===== config.mk =====
export PLATFORM = asap7
export DESIGN_NAME = controlador_transposicao
export DESIGN_NICKNAME = d
export VERILOG_FILES = /design/src/rtl/matrix_pkg.sv /design/src/rtl/transposicao_matriz.sv /design/src/rtl/controlador_transposicao.sv
export SDC_FILE = /design/constraint.sdc
export NUM_CORES = 1
export LEC_CHECK = 0
export BUFFER_PORTS_ARGS = -buffer_cell BUFx4_ASAP7_75t_R
export CAP_MARGIN = 40
export CORE_UTILIZATION = 35
export CORNER = BC
export CTS_CLUSTER_DIAMETER = 25
export DETAILED_ROUTE_END_ITERATION = 7
export GPL_TIMING_DRIVEN = 0
export MAX_ROUTING_LAYER = M5
export PLACE_DENSITY_LB_ADDON = 0.05
export SLEW_MARGIN = 30
export SYNTH_ARGS = -nofsm -noshare
export SYNTH_HDL_FRONTEND = slang
export SYNTH_SLANG_ARGS = --single-unit
export TNS_END_PERCENT = 30

===== constraint.sdc =====
# times in ps, capacitances in fF
create_clock -name clk -period 1020 [get_ports clk]
set_input_delay 51 -clock clk [delete_from_list [all_inputs] [get_ports clk]]
set_output_delay 51 -clock clk [all_outputs]
set_load 5 [all_outputs]

===== src/rtl/matrix_pkg.sv =====
// Shared definitions for the matrix transposer and its serial sequencer.
// Holds element geometry, size codes, the FSM state type and the slot index helper.
package matrix_pkg;

    localparam int DATA_W = 8;
    localparam int MAX_N  = 5;
    localparam int MAT_W  = MAX_N * MAX_N * DATA_W;

    localparam logic [1:0] SZ_2X2 = 2'b00;
    localparam logic [1:0] SZ_3X3 = 2'b01;
    localparam logic [1:0] SZ_4X4 = 2'b10;
    localparam logic [1:0] SZ_5X5 = 2'b11;

    typedef enum logic [1:0] {
        IDLE,
        LOAD,
        CALC,
        SEND
    } state_t;

    // Slot of element (r,c) in the packed matrix; the row pitch is always MAX_N.
    function automatic logic [4:0] elem_idx(input logic [2:0] r, input logic [2:0] c);
        return ({2'b00, r} * 5'd5) + {2'b00, c};
    endfunction

    function automatic logic [2:0] order_of(input logic [1:0] size_code);
        logic [2:0] n;
        case (size_code)
            SZ_2X2:  n = 3'd2;
            SZ_3X3:  n = 3'd3;
            SZ_4X4:  n = 3'd4;
            SZ_5X5:  n = 3'd5;
            default: n = 3'd2;
        endcase
        return n;
    endfunction

endpackage


===== src/rtl/transposicao_matriz.sv =====
// Combinational transposer for a packed square matrix of order 2..5.
// Slots outside the active N x N window are driven to zero.
module transposicao_matriz
    import matrix_pkg::*;
(
    input  logic [MAT_W-1:0] matrix_A,
    input  logic [1:0]       matrix_size,
    output logic [MAT_W-1:0] m_transposta_A
);

    always_comb begin
        int n;
        m_transposta_A = '0;
        n = int'(order_of(matrix_size));
        for (int r = 0; r < MAX_N; r++) begin
            for (int c = 0; c < MAX_N; c++) begin
                if (r < n && c < n) begin
                    m_transposta_A[(r*MAX_N + c)*DATA_W +: DATA_W] =
                        matrix_A[(c*MAX_N + r)*DATA_W +: DATA_W];
                end
            end
        end
    end

endmodule


===== src/rtl/controlador_transposicao.sv =====
// Serial front end for transposicao_matriz: loads a matrix element by element,
// transposes it in one cycle and streams the result back out, row-major.
module controlador_transposicao
    import matrix_pkg::*;
#(
    parameter int DATA_W = 8,
    parameter int MAX_N  = 5
) (
    input  logic              clk,
    input  logic              rst_n,
    input  logic              start,
    input  logic [1:0]        matrix_size,
    input  logic              in_valid,
    input  logic [DATA_W-1:0] in_data,
    output logic              in_ready,
    output logic              out_valid,
    output logic [DATA_W-1:0] out_data,
    input  logic              out_ready,
    output logic              out_last,
    output logic              busy,
    output logic              done
);

    localparam int MAT_BITS = MAX_N * MAX_N * DATA_W;

    state_t              state_q, state_d;
    logic [1:0]          size_q, size_d;
    logic [2:0]          row_q, row_d;
    logic [2:0]          col_q, col_d;
    logic [MAT_BITS-1:0] mat_q, mat_d;
    logic [MAT_BITS-1:0] res_q, res_d;
    logic                done_q, done_d;

    logic [MAT_BITS-1:0] trans_out;
    logic [2:0]          last_idx;
    logic                at_last;

    transposicao_matriz u_transp (
        .matrix_A       (mat_q),
        .matrix_size    (size_q),
        .m_transposta_A (trans_out)
    );

    assign last_idx = order_of(size_q) - 3'd1;
    assign at_last  = (row_q == last_idx) && (col_q == last_idx);

    // NOTE: every variable gets its hold value first so no path leaves it unassigned (no latches).
    always_comb begin
        state_d = state_q;
        size_d  = size_q;
        row_d   = row_q;
        col_d   = col_q;
        mat_d   = mat_q;
        res_d   = res_q;
        done_d  = 1'b0;

        case (state_q)
            IDLE: begin
                if (start) begin
                    mat_d   = '0;
                    size_d  = matrix_size;
                    row_d   = 3'd0;
                    col_d   = 3'd0;
                    state_d = LOAD;
                end
            end

            LOAD: begin
                if (in_valid) begin
                    mat_d[elem_idx(row_q, col_q)*DATA_W +: DATA_W] = in_data;
                    if (at_last) begin
                        row_d   = 3'd0;
                        col_d   = 3'd0;
                        state_d = CALC;
                    end else if (col_q == last_idx) begin
                        col_d = 3'd0;
                        row_d = row_q + 3'd1;
                    end else begin
                        col_d = col_q + 3'd1;
                    end
                end
            end

            CALC: begin
                res_d   = trans_out;
                row_d   = 3'd0;
                col_d   = 3'd0;
                state_d = SEND;
            end

            SEND: begin
                if (out_ready) begin
                    // Counters return to (0,0) on the final element so the read index stays in range.
                    if (at_last) begin
                        row_d   = 3'd0;
                        col_d   = 3'd0;
                        done_d  = 1'b1;
                        state_d = IDLE;
                    end else if (col_q == last_idx) begin
                        col_d = 3'd0;
                        row_d = row_q + 3'd1;
                    end else begin
                        col_d = col_q + 3'd1;
                    end
                end
            end

            default: state_d = IDLE;
        endcase
    end

    // NOTE: sequential state uses non-blocking assignments so every register samples pre-edge values.
    always_ff @(posedge clk or negedge rst_n) begin
        if (!rst_n) begin
            state_q <= IDLE;
            size_q  <= 2'b00;
            row_q   <= 3'd0;
            col_q   <= 3'd0;
            mat_q   <= '0;
            res_q   <= '0;
            done_q  <= 1'b0;
        end else begin
            state_q <= state_d;
            size_q  <= size_d;
            row_q   <= row_d;
            col_q   <= col_d;
            mat_q   <= mat_d;
            res_q   <= res_d;
            done_q  <= done_d;
        end
    end

    assign in_ready  = (state_q == LOAD);
    assign out_valid = (state_q == SEND);
    assign out_last  = (state_q == SEND) && at_last;
    assign out_data  = res_q[elem_idx(row_q, col_q)*DATA_W +: DATA_W];
    assign busy      = (state_q != IDLE);
    assign done      = done_q;

endmodule


# Word-level counts from Yosys, hierarchy flattened
# Index checks and enable logic that the tools add are counted.
# Widths: inputs -> output; s select.
[word_totals]
ff_bits = 411
output_inout_bits = 13
elab_cells = 104
[classes]
addsub = 5
n_mul = 1
magnitude_cmp = 5
eq_ne = 13
shift = 3
n_mux = 50
n_reduce_logical = 20
[ops]
columns = ["cell", "n"]
rows = [
  ["$mux 200", 2],
  ["$pmux 200 s2", 1],
  ["$bwmux 200", 1],
  ["$mux 8", 25],
  ["$shift 8x34->200 const A", 1],
  ["$shiftx 200x9->8", 1],
  ["$shiftx 8x34->200", 1],
  ["$pmux 3 s4", 3],
  ["$neg 8->34", 1],
  ["$mux 3", 9],
  ["$logic_and 1x1->1", 12],
  ["$mux 2", 5],
  ["$eq 2x2->1 const B", 4],
  ["$pmux 2 s4", 1],
  ["$add 3x1->3 const B", 2],
  ["$eq 3x3->1", 2],
  ["$lt 1x3->1 const A", 2],
  ["$lt 2x3->1 const A", 2],
  ["$ne 2x1->1 const B", 3],
  ["$reduce_and 3->1", 2],
  ["$add 5x3->5", 1],
  ["$mul 3x3->5 const B", 1],
  ["$reduce_and 5->1", 1],
  ["$eq 2x1->1 const B", 2],
  ["other kinds (7)", 12],
]

# Logic depth before layout (Yosys ltp)
# Gate-level depths: netlist of the first run.
[logic_depth]
word_depth = 8
ltp_mapped = 12
depth_no_buf = 9

# Hierarchy
# A second synthesis of the first run with hierarchy kept.
[hier_totals]
cells_unflattened = 2120
hier_area_um2 = 312.012
[by_module_without_submodules]
columns = ["module", "instances", "cells_per_inst", "area_per_inst_um2"]
rows = [
  ["controlador_transposicao", 1, 1889, 287.663],
  ["transposicao_matriz", 1, 231, 24.349],
]

# Worst setup path after synthesis of the first run
# OpenSTA, ideal clock, no wires.
[synth_path]
path_type = "reg-to-output"
startpoint = "register row_q[0]"
endpoint = "output out_data[2]"
arrival_time_ps = 336.8
required_time_ps = 969.0
slack_ps = 632.2
path_stages_with_launch = 11
n_path_buf = 3
path_cell_list = "DFFASRHQNx1 BUFx3 OR2x2 FAx1 FAx1 BUFx2 AND2x2 BUFx2 AO33x2 OA21x2 OR4x1"
[synth_via]
elab_chain_len = 3
[synth_lines]
columns = ["item", "line_no", "source"]
rows = [
  ["start, declared", "controlador_transposicao.sv:28", "logic [2:0] row_q, row_d;"],
  ["start signal, assigned", "controlador_transposicao.sv:125", "row_q <= row_d;"],
  ["$mul 3x3->5", "matrix_pkg.sv:23", "return ({2'b00, r} * 5'd5) + {2'b00, c};"],
  ["$add 5x3->5", "matrix_pkg.sv:23", ""],
  ["$shiftx 200x9->8", "controlador_transposicao.sv:136", "assign out_data = res_q[elem_idx(row_q, col_q)*DATA_W +: DATA_W];"],
  ["end, declared", "controlador_transposicao.sv:17", "output logic [DATA_W-1:0] out_data,"],
]
# Every way passes these cells.

# Final worst setup path of the first run
# Ends and elaborated chain as after synthesis.

==> metrics.txt, run 1 <==
status=finished clean; die area=950 um^2; CP max FO=10; Vias=21856; Final Hold Fails=0; slowest CP cell=FAx1; initial drt markers=649; Cells after Synth=1836; final setup vio count=0; final core occ=40.3%; FP Rows=106; Sw Pwr=1.48 mW; unrepaired setup endpoints after global routing=no; largest cells by area after synthesis=DFFASRHQNx1 54%, OAI22x1 5.8%, NAND2x1 4.1%; Netlist cell types=44; cts bufs inserted=24; # diodes=0; period utilisation layout=54.5%; cts repair resizes=0; DPL Wire Length=7320 um; I/O pin count=28; Slew @ Worst Pin=234 ps; switching share of total power=48.4%; critical-path cell list=BUFx3 > OR2x2 > FAx1 > FAx1 > INVx1 > AND2x2 > BUFx2 > AO33x2 > OA21x2 > OR4x1 > BUFx4; leading register cell type out of synthesis=DFFASRHQNx1; crit path time final=556 ps; TNS Setup=0 ps; worst-skew pair later-pin latency=79 ps; routed wl M3=5090 um; total wire length=10200 um; port bufs=27; synthesis warning total=1; Multi-input gate area=114 um^2; Critical Path Source Type=flop; Worst Skew=12.1 ps; Synth-to-Final Area Change=14.1%; fin nets=2331; post-synth top area share=53.6%; FMAX=1800 MHz; Logic pwr share=61.2%; Worst Hold Class=in -> reg; synthesized cell area=291 um^2; max cap viols=0; Syn Area/Cell=0.158 um^2; vias per inst=8.43; most used cell, CP=FAx1; Leak=148 nW; Die Span X=30.8 um; Starting Density=35.3%; Root Driver=BUFx8; Crit Path Class=reg -> out; Fillers=4170; worst stage delay on the critical path=70 ps; height of the die=30.8 um; Max-slew headroom=26.9%; H-tree levels=1; M4 WL post-DR=858 um; Yosys top cell by area=DFFASRHQNx1; core area=824 um^2; pwr dens=9250 mW/mm^2; P_int=1.58 mW; maximum VDD drop=0.00438 V; post-synthesis sequential area ratio=53.6%; 1st-pass router iterations=4; register bit total from synthesis=411; CP required=969 ps; Slew Viols, Final=0; # DRC=0; GR Overflow Total=0; GRT Overall Usage=16.3%; register area=156 um^2; WL M2=4060 um; clk buf depth=3; Arr. time, crit path=505 ps; post-synthesis async set-or-reset flop share=100%; largest net degree at the start of global routing=96; global-route wire length before repair=13900 um; dpl ws=551 ps; Worst-path clk slew=14 ps; Avg WL per Cell=3.92 um; CP Capture Type=output port; routability cong.=0.705; vias in the first global route=18008; CTS tree=built; hold_ws=6.93 ps; register share of total power=23.0%; clock power share=15.8%; final worst slack=464 ps; DRT antenna net count=0; CTS Sinks=411; share of cells above drive strength 1=18.7%
routing by layer:
| metal | GRT usage (%) | vias up | share of wire (%) |
|---|---|---|---|
| M1 | - | 7007 | - |
| M2 | 30.4 | 13392 | 40 |
| M3 | 26.1 | 1350 | 50 |
| M4 | 2.85 | 107 | 8.4 |
| M5 | 1.64 | 0 | 1.7 |
| M6 | - | 0 | 0 |
| M7 | - | - | 0 |
area by class of cell:
cell class / count / area share (%)
Tie cell: 411 / 5.42
Clock inverter: 5 / 0.215
Multi-Input combinational cell: 1068 / 34.3
Buffer: 149 / 3.61
Inverter: 207 / 2.73
Clock buffer: 35 / 2.77
Sequential cell: 411 / 46.9
Timing Repair Buffer: 42 / 1.65
Tap cell: 266 / 2.34
worst max-delay path: cells and delay by family (launching register included):
kind                     cells  cell delay, ps
flip-flops                   1              58
buffers and inverters        4             124
AND/OR/NAND/NOR              3              80
AO/OA/AOI/OAI                2              58
adder cells (fa/ha/maj)      2              91
synth_stat cells, types with 2 or more instances:
library cell and number:
OR3x1 77, NAND2x1 137, BUFx6f 7, AND5x1 5, DFFASRHQNx1 411, OA211x2 45
AO221x1 7, BUFx3 16, FAx1 2, AO32x1 85, INVx1 206, AND3x2 3
AOI21x1 26, OAI21x1 70, NOR2x1 53, AO22x1 45, OR2x2 12, AO21x2 5
AND4x1 34, AND3x1 79, AOI22x1 2, XOR2x2 2, AO33x2 22, BUFx4f 4
OA21x2 42, XNOR2x1 2, AND2x2 56, OR4x1 11, NOR2x2 4, NAND2x2 3
AO21x1 111, OAI22x1 116, XNOR2x2 5, BUFx2 121
stage by stage:
step	power [mW]	cells	area, um^2
final	3.07	2594	332
after floorplan	2.05	2246	309
after global placement	2.55	2539	319
after detailed placement	2.55	2543	321
after global routing	3.13	2594	332
after CTS	3.04	2592	331
what timing repair did:
action | 4_1_cts | 5_1_grt
endpoints found under the hold margin | 72 | 0
hold buffers | 9 | 0
setup buffers | 0 | 0
endpoints found under the setup margin | 0 | 0
sequential cells by signal, summed over array words and instances (netlist names):
name,count
mat_q,200
res_q,200
col_q,3
row_q,3
size_q,2
state_q,2
done,1
power groups by stage:
stage	Sequential (mW)	Combinational (mW)	Clock, mW
after floorplan	0.699	1.35	0
after global placement	0.719	1.83	0
after detailed placement	0.716	1.84	0
after CTS	0.706	1.84	0.489
after global routing	0.712	1.91	0.505
final	0.706	1.88	0.485
placed cells by master, fill, tap and decap left out, types with 3 or more instances in the layout:
cell type | Yosys | routed
DFFASRHQNx1 | 411 | 411
TIEHIx1 | 1 | 411
INVx1 | 206 | 206
NAND2x1 | 137 | 137
BUFx2 | 121 | 133
OAI22x1 | 116 | 116
AO21x1 | 111 | 111
AO32x1 | 85 | 85
AND3x1 | 79 | 79
OR3x1 | 77 | 77
OAI21x1 | 70 | 70
AND2x2 | 56 | 56
NOR2x1 | 53 | 53
OA211x2 | 45 | 45
AO22x1 | 45 | 45
OA21x2 | 42 | 42
AND4x1 | 34 | 34
BUFx16f | 0 | 28
AOI21x1 | 26 | 26
BUFx4 | 0 | 26
AO33x2 | 22 | 22
BUFx3 | 16 | 16
OR2x2 | 12 | 12
OR4x1 | 11 | 11
BUFx6f | 7 | 7
AO221x1 | 7 | 7
BUFx8 | 0 | 7
XNOR2x2 | 5 | 5
AND5x1 | 5 | 5
AO21x2 | 5 | 5
BUFx4f | 4 | 4
NOR2x2 | 4 | 4
BUFx12 | 0 | 4
AND3x2 | 3 | 3
NAND2x2 | 3 | 3
path summary, 6_finish.rpt:
path	slack (ps)	cells past startpoint	end	from
setup reg to reg	589	10	mat_q[165]$_DFFE_PN0P_	row_q[0]$_DFFE_PN0P_
setup / recovery	464	11	out_data[2]	row_q[0]$_DFFE_PN0P_
min in group asynchronous	10	3	mat_q[186]$_DFFE_PN0P_	rst_n
max in group asynchronous	805	6	mat_q[9]$_DFFE_PN0P_	rst_n
hold reg to reg	33	1	res_q[186]$_DFFE_PN0P_	mat_q[154]$_DFFE_PN0P_
hold / removal	7	3	mat_q[1]$_DFFE_PN0P_	in_data[1]
logic make-up after synthesis:
family	Yosys count	synth area share, %
flops	411	53.6
compound gates	578	23.6
fa+ha+maj	2	0.140
simple gates	478	14.9
buf+inv	356	7.24
xor+xnor	10	0.567
other cells	1	0.0150
Power figures use the tool's default switching activity.
==> run 2: changes to the inputs <==
- ABC_AREA: not set -> 1
- clock period: 1020 -> 520 ps (I/O delays scaled with it)
==> run 2 against run 1 <==
Compared with the run above:
- the flow now finishes with violations (max-slew violations)
- clock power rose by 97%
- non-clock buffer count grew 42
- global-route usage is 0.64 points higher
- clock skew decreased by 2.6 ps
- largest cell class unchanged
- die area up 9.7%
- cell area up 10%
- synthesized area grew 10%
- hold slack hardly changed
- combinational power rose to 2.9 times the previous value
- highest routed layer unchanged
- routed wire length increased by 13%
- sequential power grew 130%
==> metrics.txt, run 2 <==
GR Overflow Total=0; Sw Pwr=4.34 mW; GRT Overall Usage=16.9%; clk buf depth=3; Cells after Synth=2183; P_int=3.66 mW; unrepaired setup endpoints after global routing=no; hold_buf cts=35; share of cells above drive strength 1=13.4%; cts repair resizes=0; clock power share=12.0%; Finished Layout Cells=2980; CTS Sinks=411; cts bufs inserted=24; Slew Viols, Final=38; Leak=166 nW; vias per inst=8.19; critical-path cell list=INVx1 > NAND2x1 > FAx1 > FAx1 > BUFx2 > INVx1 > BUFx2 > BUFx2 > AO21x1 > AO21x1 > AOI21x1 > BUFx4; post-route cell area=365 um^2; worst-skew pair later-pin latency=78 ps; slowest CP cell=DFFASRHQNx1; fin nets=2705; status=complete, but fails checks; Syn Area/Cell=0.147 um^2; Area after DPL=351 um^2; TNS Setup=0 ps; vias in the first global route=20139; Yosys top cell by area=DFFASRHQNx1; final worst slack=31.1 ps; Vias=24405; Largest regs=mat_q x200, res_q x200; # DRC=0; switching share of total power=54.2%; total wire length=11500 um; worst stage delay on the critical path=56 ps; commonest cells after routing, fill and taps aside=411 x DFFASRHQNx1, 411 x TIEHIx1, 340 x AO21x1; FMAX=2050 MHz; reg2reg setup slack=52 ps; pwr dens=21900 mW/mm^2; final setup vio count=0; leading register cell type out of synthesis=DFFASRHQNx1; Max-slew headroom=-8.28%; I/O pin count=28; port bufs=27; final core occ=40.3%; Post-synth top cells=411 x DFFASRHQNx1, 340 x AO21x1, 308 x OAI21x1; largest cells by area after synthesis=DFFASRHQNx1 49%, OAI21x1 11%, AO21x1 9.3%; CTS tree=built; H-tree levels=1; Worst-path clk slew=14 ps; routability cong.=0.697; Critical Path Source Type=flop; # diodes=0; Worst Hold Class=in -> async; most used cell, CP=BUFx2; dpl ws=71.1 ps; Placed Cells=2902; CP max FO=10; 1st-pass router iterations=5; Die Span X=32.3 um; post-synthesis sequential area ratio=48.5%; count leader, synth=DFFASRHQNx1; failing checks=max-slew violations; core area=906 um^2; DPL Wire Length=8890 um; post-synth top area share=48.5%; Avg WL per Cell=3.87 um; Root Driver=BUFx8; Synth-to-Final Area Change=13.8%; register bit total from synthesis=411; synthesis warning total=1; max cap viols=0; global-route wire length before repair=15600 um; postcts setup bufs=0; initial drt markers=668; CP Capture Type=output port; height of the die=32.3 um; maximum VDD drop=0.00888 V; DRT antenna net count=0; register share of total power=20.4%; synthesized cell area=321 um^2; Crit Path Class=reg -> out; Starting Density=35.4%; post-synthesis async set-or-reset flop share=100%; Arr. time, crit path=463 ps; largest net degree at the start of global routing=105; crit path time final=489 ps; CP required=494 ps; die area=0.00104 mm^2; Logic pwr share=67.6%; period utilisation layout=94.0%; FP Rows=111; Netlist cell types=34; Worst Skew=9.49 ps; Slew @ Worst Pin=347 ps; Final Hold Fails=0
[run 2: cell types whose count changed in the layout (fill, tap and decap cells not counted), moves of 30 or more]
cell and change:
OAI21x1 +238, AO21x1 +229, OR4x1 +93, AO32x1 -85, OR3x1 -77, NOR2x1 +51
BUFx2 +50, OA211x2 -45, OAI22x1 -36, AO22x1 -32, NAND2x1 +32, NAND3x1 +32
OA21x2 -30
[run 2: cell families (layout without fill, tap and decap cells)]
kind of cell | after synthesis | in the layout | synth area share (%)
AOI/OAI and AO/OA | 783 | 783 | 26.1
and+or+nand+nor | 579 | 579 | 17.4
DFF | 411 | 411 | 48.5
buffers and inverters | 392 | 501 | 7.12
xor gates and xnor gates | 15 | 15 | 0.749
adders and majority gates | 2 | 2 | 0.127
other | 1 | 411 | 0.0136
[run 2: worst max-delay path, delay by kind of cell (launching register included)]
kind            cells  cell delay, ps
compound gates      3              59
fa+ha+maj           2              64
simple gates        1              12
buf+inv             6             173
flops               1              56
[run 2: worst paths after layout]
kind                                          end                 start  depth (start not counted)
setup / recovery                      out_data[5]  col_q[0]$_DFFE_PN0P_                         12
hold / removal             mat_q[181]$_DFFE_PN0P_                 rst_n                          5
setup reg to reg           mat_q[118]$_DFFE_PN0P_  col_q[0]$_DFFE_PN0P_                         14
hold reg to reg              res_q[4]$_DFFE_PN0P_  mat_q[4]$_DFFE_PN0P_                          1
max in group asynchronous  res_q[170]$_DFFE_PN0P_                 rst_n                          8
min in group clk             mat_q[5]$_DFFE_PN0P_            in_data[5]                          5
[run 2: through the flow]
step	hold WS [ps]	total power, mW
2_1_floorplan	9.10	5.70
3_3_place_gp	37.3	6.94
3_5_place_dp	33.7	6.95
4_1_cts	0.0717	7.91
5_1_grt	3.96	8.16
6_report	6.98	8.01
[run 2: area by class of cell]
| type | count | area, um^2 |
|---|---|---|
| Clock inverter | 6 | 1.36 |
| Buffer | 164 | 12.8 |
| Tie cell | 411 | 18.0 |
| Multi-Input combinational cell | 1379 | 142 |
| Clock buffer | 34 | 8.98 |
| Fill cell | 4548 | 541 |
| Tap cell | 278 | 8.11 |
| Sequential cell | 411 | 156 |
| Inverter | 228 | 10.1 |
| Timing Repair Buffer | 69 | 7.81 |
[run 2: layer usage]
layer  track usage [%]  vias up  wire length (um)
M1                   -     8007                 -
M2                32.0    14853              4640
M3                27.2     1444              5790
M4                2.62      101               904
M5                1.55        0               211
M6                   -        0                 0
M7                   -        -                 0
[run 2: power by group through the flow]
stage               Combinational, mW  Clock, mW  Sequential, mW
floorplan                        4.11          0            1.59
global placement                 5.27          0            1.67
detailed placement               5.29          0            1.66
CTS                              5.31      0.967            1.64
global route                     5.50       1.00            1.65
finish                           5.41      0.957            1.64
